$ cat src/rtl/norm_frame_ctrl_if.sv
`timescale 1ns/1ps
`default_nettype none
// ============================================================================
// Module   : norm_frame_ctrl_if
// Purpose  : Host register bus for norm_frame_ctrl (address, write strobe and
//            data, read strobe, registered read data).
// Revision : 1.0 - initial release
// ============================================================================
interface norm_frame_ctrl_if;
  logic [3:0]  addr_rel_i;
  logic        wr_i;
  logic [31:0] datawr_i;
  logic        rd_i;
  logic [31:0] datard_o;

  // Host side drives the request, controller returns read data
  modport master (output addr_rel_i, output wr_i, output datawr_i,
                  output rd_i, input datard_o);
  modport slave  (input addr_rel_i, input wr_i, input datawr_i,
                  input rd_i, output datard_o);
endinterface
`default_nettype wire

$ cat src/rtl/norm_frame_ctrl.sv
`timescale 1ns/1ps
`default_nettype none
// ============================================================================
// Module   : norm_frame_ctrl
// Purpose  : Frame gate in front of normhw (enable, decimation, single shot)
//            and a write queue that replays normhw register writes only while
//            the stream is in vertical blank.
// Revision : 1.0 - initial release
// ============================================================================
module norm_frame_ctrl #(
  parameter int DATA_WIDTH = 16,
  parameter int FIFO_DEPTH = 4,
  parameter int NORM_AW    = 4
) (
  input  logic                  clk_proc,
  input  logic                  reset_n,
  input  logic                  in_fv,
  input  logic                  in_dv,
  input  logic [DATA_WIDTH-1:0] in_data,
  output logic                  out_fv,
  output logic                  out_dv,
  output logic [DATA_WIDTH-1:0] out_data,
  norm_frame_ctrl_if.slave      host,
  output logic [NORM_AW-1:0]    norm_addr_o,
  output logic                  norm_wr_o,
  output logic [31:0]           norm_data_o
);

  localparam int PTR_W = $clog2(FIFO_DEPTH);

  // Host-visible registers
  logic               ctrl_en;
  logic               ctrl_ss;
  logic [7:0]         decim;
  logic [NORM_AW-1:0] stage_addr;
  logic [31:0]        stage_data;
  logic               overflow;
  logic [31:0]        rd_data;
  logic [31:0]        rd_mux;

  // Frame tracking
  logic        prev_fv;
  logic        pass;
  logic [7:0]  skip_cnt;
  logic [15:0] frame_cnt;

  // Pending normhw writes
  logic [NORM_AW+31:0] fifo_mem [FIFO_DEPTH];
  logic [PTR_W:0]      wr_ptr;
  logic [PTR_W:0]      rd_ptr;
  logic [PTR_W:0]      fifo_count;
  logic                fifo_empty;
  logic                fifo_full;

  logic frame_start;
  logic frame_end;
  logic start_pass;
  logic pass_now;
  logic decim_wr;
  logic push_req;
  logic push;
  logic pop;

  assign frame_start = in_fv & ~prev_fv;
  assign frame_end   = ~in_fv & prev_fv & pass;
  assign start_pass  = ctrl_en & (skip_cnt == 8'd0);
  assign pass_now    = frame_start ? start_pass : pass;

  assign decim_wr    = host.wr_i & (host.addr_rel_i == 4'd1);
  assign push_req    = host.wr_i & (host.addr_rel_i == 4'd4);

  assign fifo_count  = wr_ptr - rd_ptr;
  assign fifo_empty  = (wr_ptr == rd_ptr);
  assign fifo_full   = (wr_ptr[PTR_W] != rd_ptr[PTR_W]) &&
                       (wr_ptr[PTR_W-1:0] == rd_ptr[PTR_W-1:0]);
  // Fullness is judged on the pre-pop state, so a same-cycle pop never frees room
  assign push        = push_req & ~fifo_full;
  // Replay only when both the input and the delayed output stream are idle
  assign pop         = ~fifo_empty & ~in_fv & ~out_fv;

  assign host.datard_o = rd_data;

  // Read data selection for the host register map
  always_comb begin
    rd_mux = 32'd0;
    case (host.addr_rel_i)
      4'd0: rd_mux = {30'd0, ctrl_ss, ctrl_en};
      4'd1: rd_mux = {24'd0, decim};
      4'd2: rd_mux = {13'd0, overflow, pass, ~fifo_empty, frame_cnt};
      4'd3: rd_mux = {{(32-NORM_AW){1'b0}}, stage_addr};
      4'd4: rd_mux = stage_data;
      4'd5: rd_mux = {{(31-PTR_W){1'b0}}, fifo_count};
      default: rd_mux = 32'd0;
    endcase
  end

  // Host register writes, registered reads and overflow sticky flag
  always_ff @(posedge clk_proc or negedge reset_n) begin
    if (!reset_n) begin
      ctrl_en    <= 1'b0;
      ctrl_ss    <= 1'b0;
      decim      <= 8'd0;
      stage_addr <= '0;
      stage_data <= 32'd0;
      overflow   <= 1'b0;
      rd_data    <= 32'd0;
    end else begin
      if (host.wr_i) begin
        case (host.addr_rel_i)
          4'd0: begin
            ctrl_en <= host.datawr_i[0];
            ctrl_ss <= host.datawr_i[1];
          end
          4'd1: decim      <= host.datawr_i[7:0];
          4'd3: stage_addr <= host.datawr_i[NORM_AW-1:0];
          4'd4: stage_data <= host.datawr_i;
          default: ;
        endcase
      end
      // A completed single-shot frame disarms the gate
      if (frame_end && ctrl_ss) ctrl_en <= 1'b0;
      if (host.rd_i) rd_data <= rd_mux;
      // Clear-on-read of STATUS; a new overflow in the same cycle takes priority
      if (host.rd_i && host.addr_rel_i == 4'd2) overflow <= 1'b0;
      if (push_req && fifo_full) overflow <= 1'b1;
    end
  end

  // Frame start/end detection, pass latch, decimation and frame counting
  always_ff @(posedge clk_proc or negedge reset_n) begin
    if (!reset_n) begin
      prev_fv   <= 1'b1;  // drop a frame already running at reset release
      pass      <= 1'b0;
      skip_cnt  <= 8'd0;
      frame_cnt <= 16'd0;
    end else begin
      prev_fv <= in_fv;
      if (frame_start) begin
        pass <= start_pass;
        if (start_pass)              skip_cnt <= decim;
        else if (skip_cnt != 8'd0)   skip_cnt <= skip_cnt - 8'd1;
      end
      if (decim_wr)  skip_cnt  <= 8'd0;
      if (frame_end) frame_cnt <= frame_cnt + 16'd1;
    end
  end

  // Gated stream towards normhw, one cycle behind the input
  always_ff @(posedge clk_proc or negedge reset_n) begin
    if (!reset_n) begin
      out_fv   <= 1'b0;
      out_dv   <= 1'b0;
      out_data <= '0;
    end else begin
      out_fv <= in_fv & pass_now;
      out_dv <= in_fv & in_dv & pass_now;
      if (in_fv && in_dv && pass_now) out_data <= in_data;
    end
  end

  // Queue storage; flushing is done through the pointers
  always_ff @(posedge clk_proc) begin
    if (push) fifo_mem[wr_ptr[PTR_W-1:0]] <= {stage_addr, host.datawr_i};
  end

  // Queue pointers and replay of the head entry onto the normhw slave port
  always_ff @(posedge clk_proc or negedge reset_n) begin
    if (!reset_n) begin
      wr_ptr      <= '0;
      rd_ptr      <= '0;
      norm_wr_o   <= 1'b0;
      norm_addr_o <= '0;
      norm_data_o <= 32'd0;
    end else begin
      norm_wr_o <= pop;
      if (push) wr_ptr <= wr_ptr + 1'b1;
      if (pop) begin
        rd_ptr <= rd_ptr + 1'b1;
        {norm_addr_o, norm_data_o} <= fifo_mem[rd_ptr[PTR_W-1:0]];
      end
    end
  end

endmodule
`default_nettype wire

$ cat src/flat_wrapper.sv
// flat-port wrapper written by rule: the top's interface ports become plain ports
module norm_frame_ctrl_flat 
#(
  parameter int DATA_WIDTH = 16,
  parameter int FIFO_DEPTH = 4,
  parameter int NORM_AW    = 4
)
  (clk_proc, reset_n, in_fv, in_dv, in_data, out_fv, out_dv, out_data, norm_addr_o, norm_wr_o, norm_data_o, host_addr_rel_i, host_wr_i, host_datawr_i, host_rd_i, host_datard_o);
  norm_frame_ctrl_if host_i ();
  input  logic clk_proc;
  input  logic reset_n;
  input  logic in_fv;
  input  logic in_dv;
  input  logic [DATA_WIDTH-1:0] in_data;
  output logic out_fv;
  output logic out_dv;
  output logic [DATA_WIDTH-1:0] out_data;
  output logic [NORM_AW-1:0] norm_addr_o;
  output logic norm_wr_o;
  output logic [31:0] norm_data_o;
  input wire logic [$bits(host_i.addr_rel_i)-1:0] host_addr_rel_i;
  input wire logic [$bits(host_i.wr_i)-1:0] host_wr_i;
  input wire logic [$bits(host_i.datawr_i)-1:0] host_datawr_i;
  input wire logic [$bits(host_i.rd_i)-1:0] host_rd_i;
  output wire logic [$bits(host_i.datard_o)-1:0] host_datard_o;
  assign host_i.addr_rel_i = host_addr_rel_i;
  assign host_i.wr_i = host_wr_i;
  assign host_i.datawr_i = host_datawr_i;
  assign host_i.rd_i = host_rd_i;
  assign host_datard_o = host_i.datard_o;
  norm_frame_ctrl #(.DATA_WIDTH(DATA_WIDTH), .FIFO_DEPTH(FIFO_DEPTH), .NORM_AW(NORM_AW)) u_core (.clk_proc(clk_proc), .reset_n(reset_n), .in_fv(in_fv), .in_dv(in_dv), .in_data(in_data), .out_fv(out_fv), .out_dv(out_dv), .out_data(out_data), .host(host_i), .norm_addr_o(norm_addr_o), .norm_wr_o(norm_wr_o), .norm_data_o(norm_data_o));
endmodule
$ cat config.mk
export PLATFORM = ihp-sg13g2
export DESIGN_NAME = norm_frame_ctrl_flat
export DESIGN_NICKNAME = d
export VERILOG_FILES = /design/src/rtl/norm_frame_ctrl_if.sv /design/src/rtl/norm_frame_ctrl.sv /design/src/flat_wrapper.sv
export SDC_FILE = /design/constraint.sdc
export NUM_CORES = 1
export LEC_CHECK = 0
export BUFFER_PORTS_ARGS = -buffer_cell sg13g2_buf_2
export CAP_MARGIN = 20
export CORE_ASPECT_RATIO = 1.1
export CORE_MARGIN = 20
export CORE_UTILIZATION = 37
export CTS_CLUSTER_SIZE = 5
export DETAILED_ROUTE_END_ITERATION = 7
export SETUP_SLACK_MARGIN = 0.2
export SLEW_MARGIN = 15
export SYNTH_ARGS = -nofsm -noshare
export SYNTH_HDL_FRONTEND = slang
export SYNTH_SLANG_ARGS = --single-unit
export TNS_END_PERCENT = 100
$ cat constraint.sdc
create_clock -name clk_proc -period 1.3 [get_ports clk_proc]
set_clock_uncertainty 0.05 [all_clocks]
set_input_delay 0.26 -clock clk_proc [delete_from_list [all_inputs] [get_ports clk_proc]]
set_output_delay 0.26 -clock clk_proc [all_outputs]
set_load 0.01 [all_outputs]
==> results of run 1 <==
-- metal layers --
metal	global-route usage	wire length, microns	up-vias
Metal5	0	0	-
Metal4	0.00221	908	0
Metal3	0.116	21500	94
Metal2	0.174	26000	3901
Metal1	-	-	4558
-- power by group --
| part | internal [mW] | switching (mW) | total, mW |
|---|---|---|---|
| clock network | 8.99 | 3.52 | 12.5 |
| logic | 4.56 | 2.49 | 7.05 |
| registers | 16.9 | 1.05 | 17.9 |
| total | 30.4 | 7.05 | 37.5 |
-- worst paths after layout --
path                                              startpoint                                    to  slack, ps
setup / recovery                u_core.rd_ptr[1]$_DFFE_PN0P_      u_core.fifo_mem[3][18]$_DFFE_PP_          4
max in group asynchronous                            reset_n   u_core.host.datard_o[9]$_DFFE_PN0P_        320
hold / removal                             host_datawr_i[24]     u_core.stage_data[24]$_DFFE_PN0P_         50
setup reg to reg                u_core.rd_ptr[1]$_DFFE_PN0P_      u_core.fifo_mem[3][18]$_DFFE_PP_          4
hold reg to reg            u_core.stage_data[28]$_DFFE_PN0P_  u_core.host.datard_o[28]$_DFFE_PN0P_        230
min in group asynchronous                            reset_n    u_core.norm_data_o[29]$_DFFE_PN0P_        390
-- repair_timing --
| item | CTS | global route |
|---|---|---|
| pin swaps | 18 | 20 |
| gates resized for setup | 107 | 41 |
| endpoints found under the hold margin | 24 | 0 |
| setup buffers | 37 | 10 |
| hold buffers | 19 | 0 |
| endpoints found under the setup margin | 211 | 223 |
-- final cells by class --
class | instances | area [sq um] | area share
Clock buffer | 84 | 3670 | 0.110
Inverter | 32 | 176 | 0.00525
Multi-Input combinational cell | 519 | 8440 | 0.252
Sequential cell | 310 | 15200 | 0.454
Tie cell | 144 | 1050 | 0.0312
Timing Repair Buffer | 369 | 4980 | 0.148
-- flip-flops by register name, indices dropped and copies added (netlist names), 3 cells and up --
register and cells:
u_core.decim 8, u_core.host.datard_o 32, u_core.norm_addr_o 4, u_core.frame_cnt 16, u_core.rd_ptr 3, u_core.stage_data 32
u_core.norm_data_o 32, u_core.wr_ptr 3, u_core.stage_addr 4, u_core.out_data 16, u_core.skip_cnt 8, u_core.fifo_mem 144
-- placed cells by master (no fill, tap or decap), drive strengths merged, types with 19 or more instances in the layout --
cell         synthesis  layout
nand2               22      22
a21oi               26      26
mux2               248     248
buf                 76     434
dlygate4sd3          0      19
nand3               28      28
inv                 32      32
nor2                21      21
a22oi               23      23
o21ai               21      21
mux4                37      37
dfrbpq             310     310
tiehi                1     144
-- metrics by stage --
stage               cell area, sq um  hold WS [ps]  std cells  power (mW)  TNS, ps
floorplan                      26000           200       1081        22.2        0
global placement               27800           229       1308        24.0   -41220
detailed placement             27800           232       1308        24.1   -43770
CTS                            33100          1.59       1448        37.5        0
global route                   33500          15.0       1458        38.7    -3880
finish                         33500          52.8       1458        37.5        0
-- cell families (layout without fill, tap and decap cells) --
kind of cell	count (synthesis)	after routing
AO/OA/AOI/OAI	77	77
XOR/XNOR	27	27
buffers and inverters	108	485
flip-flops	310	310
multiplexers	285	285
other	1	144
AND/OR/NAND/NOR	130	130
==> summary.md, run 1 <==
| Metric | Value |
|---|---|
| Top-area cell type share of the netlist area | 0.620 |
| RSZ-0062 raised after global routing | yes |
| GPL Wtd Cong | roughly 0.51 |
| Crit-path slowest cell | or4_1 |
| Most common cell in the netlist | dfrbpq_1 |
| Cell area after synthesis | 24500 sq um |
| Top post-synthesis cells by area | dfrbpq_1, mux2_1, mux4_1 |
| Fin util | 0.518 |
| Bufs and invs on worst path | 3 |
| Tapcells inserted | 0 |
| Xor and xnor area share after synthesis | 0.0160 |
| First-pass GRT wire length | 72.4 mm |
| Die width | about 290 microns |
| Outcome | finished with violations |
| Antenna violations before repair | 0 |
| Ant. Diodes | 0 |
| Site Rows | 70 |
| FF-to-FF path depth | 7 |
| DR vias/cell | 5.87 |
| Pre-Repair DR Iteration Count | 4 |
| Clk Tree Root Cell | buf_8 |
| Antenna-violating nets left | 0 |
| Largest area contributor in the netlist | dfrbpq_1 |
| CTS H-tree depth | 4 |
| Synth cell types | 34 |
| Core ar. | 64800 sq um |
| Worst endpoint required time | between 1500 and 2000 ps |
| Setup WS post-layout | 3.69 ps |
| Routed WL | a little under 50 mm |
| Dpl hpwl | approximately 35 mm |
| # Max-Cap Violations | 0 |
| Setup-failing EPs final | 0 |
| Slew margin rel. | 0.876 |
| Synth Instances | roughly 940 |
| IO Port Bufs | 144 |
| Worst path arrival time | roughly 1500 ps |
| Failing checks | max-fanout violations |
| GRT Overall Usage | 0.0716 |
| Pleak | 2290 nW |
| Worst slew pin tran | a little over 300 ps |
| Share of cells above drive strength 1 | 0.265 |
| CP Launch Type | flop |
| Ports | 145 |
| Fmax | 771 MHz |
| Setup crit end kind | flop |
| Die area | ~88000 sq um |
| Vias in the first global route | 9553 |
| Layout Nets | 1513 |
| Tightest Hold Check Type | in -> reg |
| Clock buffer depth | 3 |
| Largest net degree at the start of global routing | 17 |
| Commonest cells post-synth | dfrbpq_1, mux2_1, buf_1 |
| Total CTS buffers | between 70 and 80 |
| Worst skew pair latency | 400 ps |
| Clock-pin slew on the worst setup and hold paths | 20 ps |
| Placement Setup Slack | -327 ps |
| Post-route minimum period | between 1000 and 1500 ps |
| Residual DRC | 0 |
| Fin crit share | 0.997 |
| Crit path largest cell delay | 240 ps |
| Yosys warning count | 1 |
| Sink count of the clock tree | 310 |
| Worst hold stages | 2 |
| Ys flop type | dfrbpq_1 |
| WL/cell | 33.2 microns |
| Starting Density | 0.378 |
| Max Slew Vio Count | 0 |
| CTS tree | done |
| Cell mode on critical path | buf_8 |
| Area grow syn2layout | 36.8% |
| Seq cells post-synth | 310 |
| Critical Path, Cell by Cell | xnor2_1, and3_2, buf_2, or4_1, buf_8, buf_8, mux2_1 |
| WP depth | 7 |
| Simple-Gate Fraction of Synth Area | 0.0489 |
| Worst vdd ir | slightly below 0.01 V |
| Top delay family on crit path | simple AND/OR/NAND/NOR gates |
| Final Hold Viols | 0 |
| Syn_area_per_cell | 26.1 sq um |
| Compound-Gate Fraction of Synth Area | 0.0315 |
| Crit-path max FO | 6 |
| Pwr/cell area | 1120 nW/um^2 |
| Initial DRC Count | 348 |
| Path type of the worst setup path | reg -> reg |
| Routed via count | ~8.6k |
| Largest family of logic cells by synthesized area | multiplexers |
| Seq/Total Area, Yosys | 0.620 |
| Fill cell count | 3276 |
| Overflow after GRT | 0 |
| Pins over their fanout limit | 1 |
| Multiplexer share of the synthesized area | 0.241 |
| Die Y | 310 microns |
Power figures use the tool's default switching activity.
==> inputs of run 2 (changes only) <==
ABC_AREA = 1   (was default)
ABC_CLOCK_PERIOD_IN_PS = 1300   (was default)
==> summary.md, run 2 <==
| Metric | Value |
|---|---|
| Outcome | finished with violations |
| Failing checks | max-fanout violations, negative setup slack |
| Most frequent cells in the layout | dfrbpq_1, o21ai_1, buf_2 |
| Routed via count | 11.3k |
| Pleak | 2120 nW |
| Fmax | 692 MHz |
| Antenna-violating nets left | 0 |
| Die area | between 80000 and 90000 sq um |
| Yosys warning count | 1 |
| Cell mode on critical path | buf_1 |
| Setup-failing EPs final | 70 |
| Pins over their fanout limit | 1 |
| Clk Tree Root Cell | buf_8 |
| Most common cell in the netlist | dfrbpq_1 |
| Commonest cells post-synth | dfrbpq_1, o21ai_1, nand2_1 |
| Core ar. | roughly 64000 sq um |
| Net Sw Power | between 8 and 9 mW |
| Vias in the first global route | approximately 12k |
| Sink count of the clock tree | between 300 and 400 |
| Dpl hpwl | 38.3 mm |
| Worst skew pair latency | 380 ps |
| Die width | 284 microns |
| RSZ-0062 raised after global routing | yes |
| Layout Nets | 2054 |
| First-pass GRT wire length | 82.4 mm |
| GRT Overall Usage | 0.0801 |
| Ports | 145 |
| Top-area cell type share of the netlist area | 0.628 |
| Crit path largest cell delay | 180 ps |
| Crit-path slowest cell | dfrbpq_1 |
| Initial DRC Count | 550 |
| Tightest Hold Check Type | in -> reg |
| Worst vdd ir | 0.0115 V |
| Switching Fraction | 0.222 |
| Setup crit end kind | flop |
| Clock-pin slew on the worst setup and hold paths | 20 ps |
| Final cell count without fillers | ~2k |
| Critical Path, Cell by Cell | nor3_2, nand2_2, nor2_2, nand2_2, nor2_2, buf_1, buf_1, buf_1, buf_1, buf_1, buf_1, buf_1, nor2_2, o21ai_1, o21ai_1 |
| Worst endpoint required time | between 1500 and 2000 ps |
| Slew margin rel. | 0.910 |
| Largest net degree at the start of global routing | 17 |
| Int Power | approximately 29 mW |
| Routed WL | 55.2 mm |
| Post-DP Area | 28500 sq um |
| Pwr/cell area | ~1000 nW/um^2 |
| Seq cells post-synth | 310 |
| Syn_area_per_cell | 17.7 sq um |
| Fill cell count | about 3.2k |
| CTS H-tree depth | 4 |
| Overflow after GRT | 0 |
| CP Launch Type | flop |
| Largest register FFs | 144 |
| Synth Instances | 1365 |
| DR vias/cell | 5.67 |
| Synth cell types | 25 |
| Top delay family on crit path | buffers and inverters |
| Path type of the worst setup path | reg -> reg |
| GPL Wtd Cong | 0.518 |
| Max Slew Vio Count | 0 |
| Antenna violations before repair | 0 |
| Ys flop type | dfrbpq_1 |
| Site Rows | 70 |
| Crit-path max FO | 2 |
| Post-route cell area | 36200 sq um |
| Worst slew pin tran | 225 ps |
| Total CTS buffers | ~80 |
| Share of cells above drive strength 1 | 0.294 |
| Largest area contributor in the netlist | dfrbpq_1 |
| Fin crit share | 1.11 |
| Clock share of power | 0.334 |
| Reg power frac | 0.466 |
| R2R Setup Slk | -150 ps |
| Seq/Total Area, Yosys | 0.628 |
| IO Port Bufs | 144 |
| Die Y | 308 microns |
| Residual DRC | 0 |
| Worst hold path startpoint | host_datawr_i[31] |
| Bufs and invs on worst path | 7 |
| Post-route minimum period | 1450 ps |
| Commonest non-fill, non-tap cell in the layout | dfrbpq_1 |
| Clock buffer depth | 3 |
| Multi-input logic area | 8340 sq um |
| Combinational power share | 0.200 |
| WL/cell | between 20 and 30 microns |
| Crit Reg-Reg Startpoint | u_core.skip_cnt[2]$_DFFE_PN0P_ |
| Setup WS post-layout | -145 ps |
| Placed Instances | 1807 |
| Final Hold Viols | 0 |
| Ant. Diodes | 0 |
| # Max-Cap Violations | 0 |
| Pre-Repair DR Iteration Count | 4 |
| Cell area after synthesis | about 24000 sq um |
| Area grow syn2layout | 49.8% |
| Starting Density | 0.376 |
| CTS tree | done |
| Tapcells inserted | 0 |
| FF/Latch Area | 15200 sq um |
| Worst path arrival time | 1660 ps |
| Crit. Startpoint | u_core.skip_cnt[2]$_DFFE_PN0P_ |
| Top post-synthesis cells by area | dfrbpq_1, o21ai_1, nand2_1 |
[run 2: final cells by class]
class / instances / area share
clock buffers: 84 / 0.101
multi-input cells: 844 / 0.230
repair buffers: 494 / 0.201
flip-flops and latches: 310 / 0.420
tie cells: 144 / 0.0288
inverters: 123 / 0.0196
[run 2: worst reg2reg max path, stage by stage (launching register included)]
cell      delay, ps
dfrbpq_1        180
nor3_2          110
nand2_2          70
nor2_2           80
nand2_2          70
nor2_2           70
buf_1            80
buf_1            80
buf_1            80
buf_1            70
buf_1            60
buf_1            60
buf_1            70
nor2_2           30
o21ai_1          90
o21ai_1          60
[run 2: power groups by stage]
stage | clock [mW] | sequential (mW) | combinational, mW
after floorplan | 0 | 17.3 | 3.39
after global placement | 0 | 17.4 | 5.50
after detailed placement | 0 | 17.4 | 5.65
after CTS | 12.6 | 17.4 | 7.11
after global routing | 13.0 | 17.7 | 8.27
final | 12.5 | 17.5 | 7.53
[run 2: through the flow]
stage	power [mW]	util	setup TNS [ps]	hold slack, ps	setup slack [ps]
after detailed placement	23.1	0.443	-14890	226	-254
after floorplan	20.7	-	-3850	210	-323
after CTS	37.1	0.553	-609	22.3	-50.8
after global placement	22.9	0.443	-8430	222	-133
after global routing	39.0	0.563	-16970	29.0	-229
final	37.6	0.563	-2740	35.9	-145
[run 2: final timing paths]
kind | to | cells after the start
max | u_core.skip_cnt[7]$_DFFE_PN0P_ | 15
max reg2reg | u_core.skip_cnt[7]$_DFFE_PN0P_ | 15
min | u_core.stage_data[31]$_DFFE_PN0P_ | 3
min in group asynchronous | u_core.skip_cnt[0]$_DFFE_PN0P_ | 2
min reg2reg | u_core.rd_ptr[2]$_DFFE_PN0P_ | 1
max in group asynchronous | u_core.out_data[10]$_DFFE_PN0P_ | 4
[run 2: layer usage]
layer / share of wire / wire length (microns) / up-vias / GRT usage
Metal3: 0.41 / 22800 / 232 / 0.122
Metal1: - / - / 5940 / -
Metal5: 0.00072 / 40 / - / 0
Metal4: 0.028 / 1560 / 4 / 0.00199
Metal2: 0.56 / 30700 / 5157 / 0.206
[run 2: timing repair]
| action | 4_1_cts | 5_1_grt |
|---|---|---|
| setup endpoints to repair | 217 | 233 |
| setup buffers | 65 | 19 |
| hold endpoints to repair | 24 | 0 |
| hold buffers | 24 | 0 |
| pin swaps | 36 | 23 |
| gates resized for setup | 261 | 90 |
[run 2: logic make-up after synthesis]
logic type / Yosys count / share of synthesized area
buf+inv: 210 / 0.0566
simple gates: 418 / 0.139
compound gates: 402 / 0.162
other cells: 1 / 0.000300
xor+xnor: 24 / 0.0144
flops: 310 / 0.628
==> inputs of run 3 (changes only) <==
RECOVER_POWER = 25   (was default)
==> summary.md, run 3 (synthesis results as in run 2) <==
| Metric | Value |
|---|---|
| Outcome | finished with violations |
| Failing checks | max-fanout violations, negative setup slack |
| Setup crit end kind | flop |
| Vias in the first global route | 11.8k |
| FF/Latch Area | 15200 sq um |
| Overflow after GRT | 0 |
| Ant. Diodes | 0 |
| Final Hold Viols | 0 |
| Cell mode on critical path | buf_1 |
| Crit-path max FO | 2 |
| Die area | 87500 sq um |
| Final cell count without fillers | 1999 |
| Pleak | 2120 nW |
| GPL Wtd Cong | 0.518 |
| Fill cell count | 3206 |
| Clk Tree Root Cell | buf_8 |
| Total CTS buffers | 79 |
| Commonest non-fill, non-tap cell in the layout | dfrbpq_1 |
| Routed via count | between 10k and 15k |
| CP Launch Type | flop |
| Crit Reg-Reg Startpoint | u_core.skip_cnt[2]$_DFFE_PN0P_ |
| IO Port Bufs | roughly 140 |
| Setup WS post-layout | -146 ps |
| Worst slew pin tran | 248 ps |
| CTS tree | done |
| Post-route cell area | 36200 sq um |
| First-pass GRT wire length | 82.4 mm |
| Largest register FFs | approximately 140 |
| Clock-pin slew on the worst setup and hold paths | 20 ps |
| RSZ-0062 raised after global routing | yes |
| Placed Instances | 1807 |
| Clock share of power | 0.334 |
| Path type of the worst setup path | reg -> reg |
| Tapcells inserted | 0 |
| Setup TNS | -2700 ps |
| Worst hold path startpoint | host_datawr_i[31] |
| Crit-path slowest cell | dfrbpq_1 |
| Layout Nets | 2054 |
| Reg power frac | 0.466 |
| Worst skew pair latency | ~380 ps |
| Area grow syn2layout | 49.4% |
| Most frequent cells in the layout | dfrbpq_1, o21ai_1, buf_2 |
| Initial DRC Count | approximately 530 |
| Sink count of the clock tree | 310 |
| Int Power | 29.2 mW |
| Clock buffer depth | 3 |
| Pwr/cell area | 1040 nW/um^2 |
| Worst vdd ir | 0.0115 V |
| Slew margin rel. | 0.901 |
| DR vias/cell | 5.66 |
| Dpl hpwl | 38.3 mm |
| Pre-Repair DR Iteration Count | 4 |
| CTS H-tree depth | 4 |
| Worst endpoint required time | between 1500 and 2000 ps |
| Tightest Hold Check Type | in -> reg |
| GRT Overall Usage | 0.0801 |
| Antenna-violating nets left | 0 |
| # Max-Cap Violations | 0 |
| Bufs and invs on worst path | 7 |
| Max Slew Vio Count | 0 |
| Starting Density | 0.376 |
| Post-DP Area | 28500 sq um |
| Fin util | 0.562 |
| Crit path largest cell delay | 180 ps |
| Pins over their fanout limit | 1 |
| Net Sw Power | 8.34 mW |
| Combinational power share | 0.200 |
| Critical Path, Cell by Cell | nor3_2, nand2_2, nor2_2, nand2_2, nor2_2, buf_1, buf_1, buf_1, buf_1, buf_1, buf_1, buf_1, nor2_2, o21ai_1, o21ai_1 |
| Site Rows | 70 |
| Switching Fraction | 0.222 |
| WL/cell | 27.6 microns |
| Die width | 284 microns |
| Ports | 145 |
| Setup-failing EPs final | 70 |
| Crit. Startpoint | u_core.skip_cnt[2]$_DFFE_PN0P_ |
| Residual DRC | 0 |
| Tot Pwr | ~38 mW |
| Share of cells above drive strength 1 | 0.289 |
| Fin crit share | 1.11 |
| Fmax | just under 700 MHz |
| Top delay family on crit path | buffers and inverters |
| Die Y | roughly 300 microns |
| Core ar. | 64400 sq um |
| Worst path arrival time | 1660 ps |
| Largest net degree at the start of global routing | 17 |
| Routed WL | 55.2 mm |
| Post-route minimum period | 1450 ps |
| Antenna violations before repair | 0 |
| Multi-input logic area | 8340 sq um |
[run 3: changes by cell type in the layout (fill, tap and decap cells not counted)]
| cell | before | now |
|---|---|---|
| buf_1 | 167 | 178 |
| buf_2 | 192 | 186 |
| buf_4 | 15 | 14 |
| buf_8 | 36 | 32 |
[run 3: power by group through the flow]
stage	clock (mW)	sequential (mW)	combinational [mW]
2_1_floorplan	0	17.3	3.39
3_3_place_gp	0	17.4	5.50
3_5_place_dp	0	17.4	5.65
4_1_cts	12.6	17.4	7.11
5_1_grt	13.0	17.7	8.25
6_report	12.5	17.5	7.51
[run 3: layout make-up]
type	instances	area share
inverter	123	0.0196
clock buffer	84	0.102
timing repair buffer	494	0.199
multi-input combinational	844	0.231
sequential	310	0.421
tie	144	0.0289
[run 3: per-layer routing]
| metal | track usage | wire length [microns] |
|---|---|---|
| Metal5 | 0 | 40 |
| Metal4 | 0.00199 | 1560 |
| Metal3 | 0.122 | 22800 |
| Metal2 | 0.206 | 30700 |
[run 3: final timing paths]
kind	endpoint	depth (start not counted)	slack, ps
min in group asynchronous	u_core.norm_addr_o[2]$_DFFE_PN0P_	2	180
max reg2reg	u_core.skip_cnt[7]$_DFFE_PN0P_	15	-150
max in group asynchronous	u_core.norm_data_o[13]$_DFFE_PN0P_	4	380
min reg2reg	u_core.rd_ptr[2]$_DFFE_PN0P_	1	230
max	u_core.skip_cnt[7]$_DFFE_PN0P_	15	-150
min	u_core.stage_data[31]$_DFFE_PN0P_	3	30
[run 3: worst register-to-register path, stage by stage, from the launching register on]
cell      delay [ps]
dfrbpq_1         180
nor3_2           110
nand2_2           70
nor2_2            90
nand2_2           70
nor2_2            70
buf_1             80
buf_1             80
buf_1             80
buf_1             70
buf_1             60
buf_1             60
buf_1             70
nor2_2            30
o21ai_1           90
o21ai_1           60
[run 3: timing repair]
action | 4_1_cts | 5_1_grt
gates resized for setup | 261 | 90
endpoints found under the hold margin | 24 | 0
endpoints found under the setup margin | 217 | 233
hold buffers | 24 | 0
pin swaps | 36 | 23
setup buffers | 65 | 19
[run 3: stage by stage]
step           setup WS, ps  hold WS, ps
2_1_floorplan          -323          210
3_3_place_gp           -133          222
3_5_place_dp           -254          226
4_1_cts               -50.8         22.3
5_1_grt                -230         29.0
6_report               -146         34.9
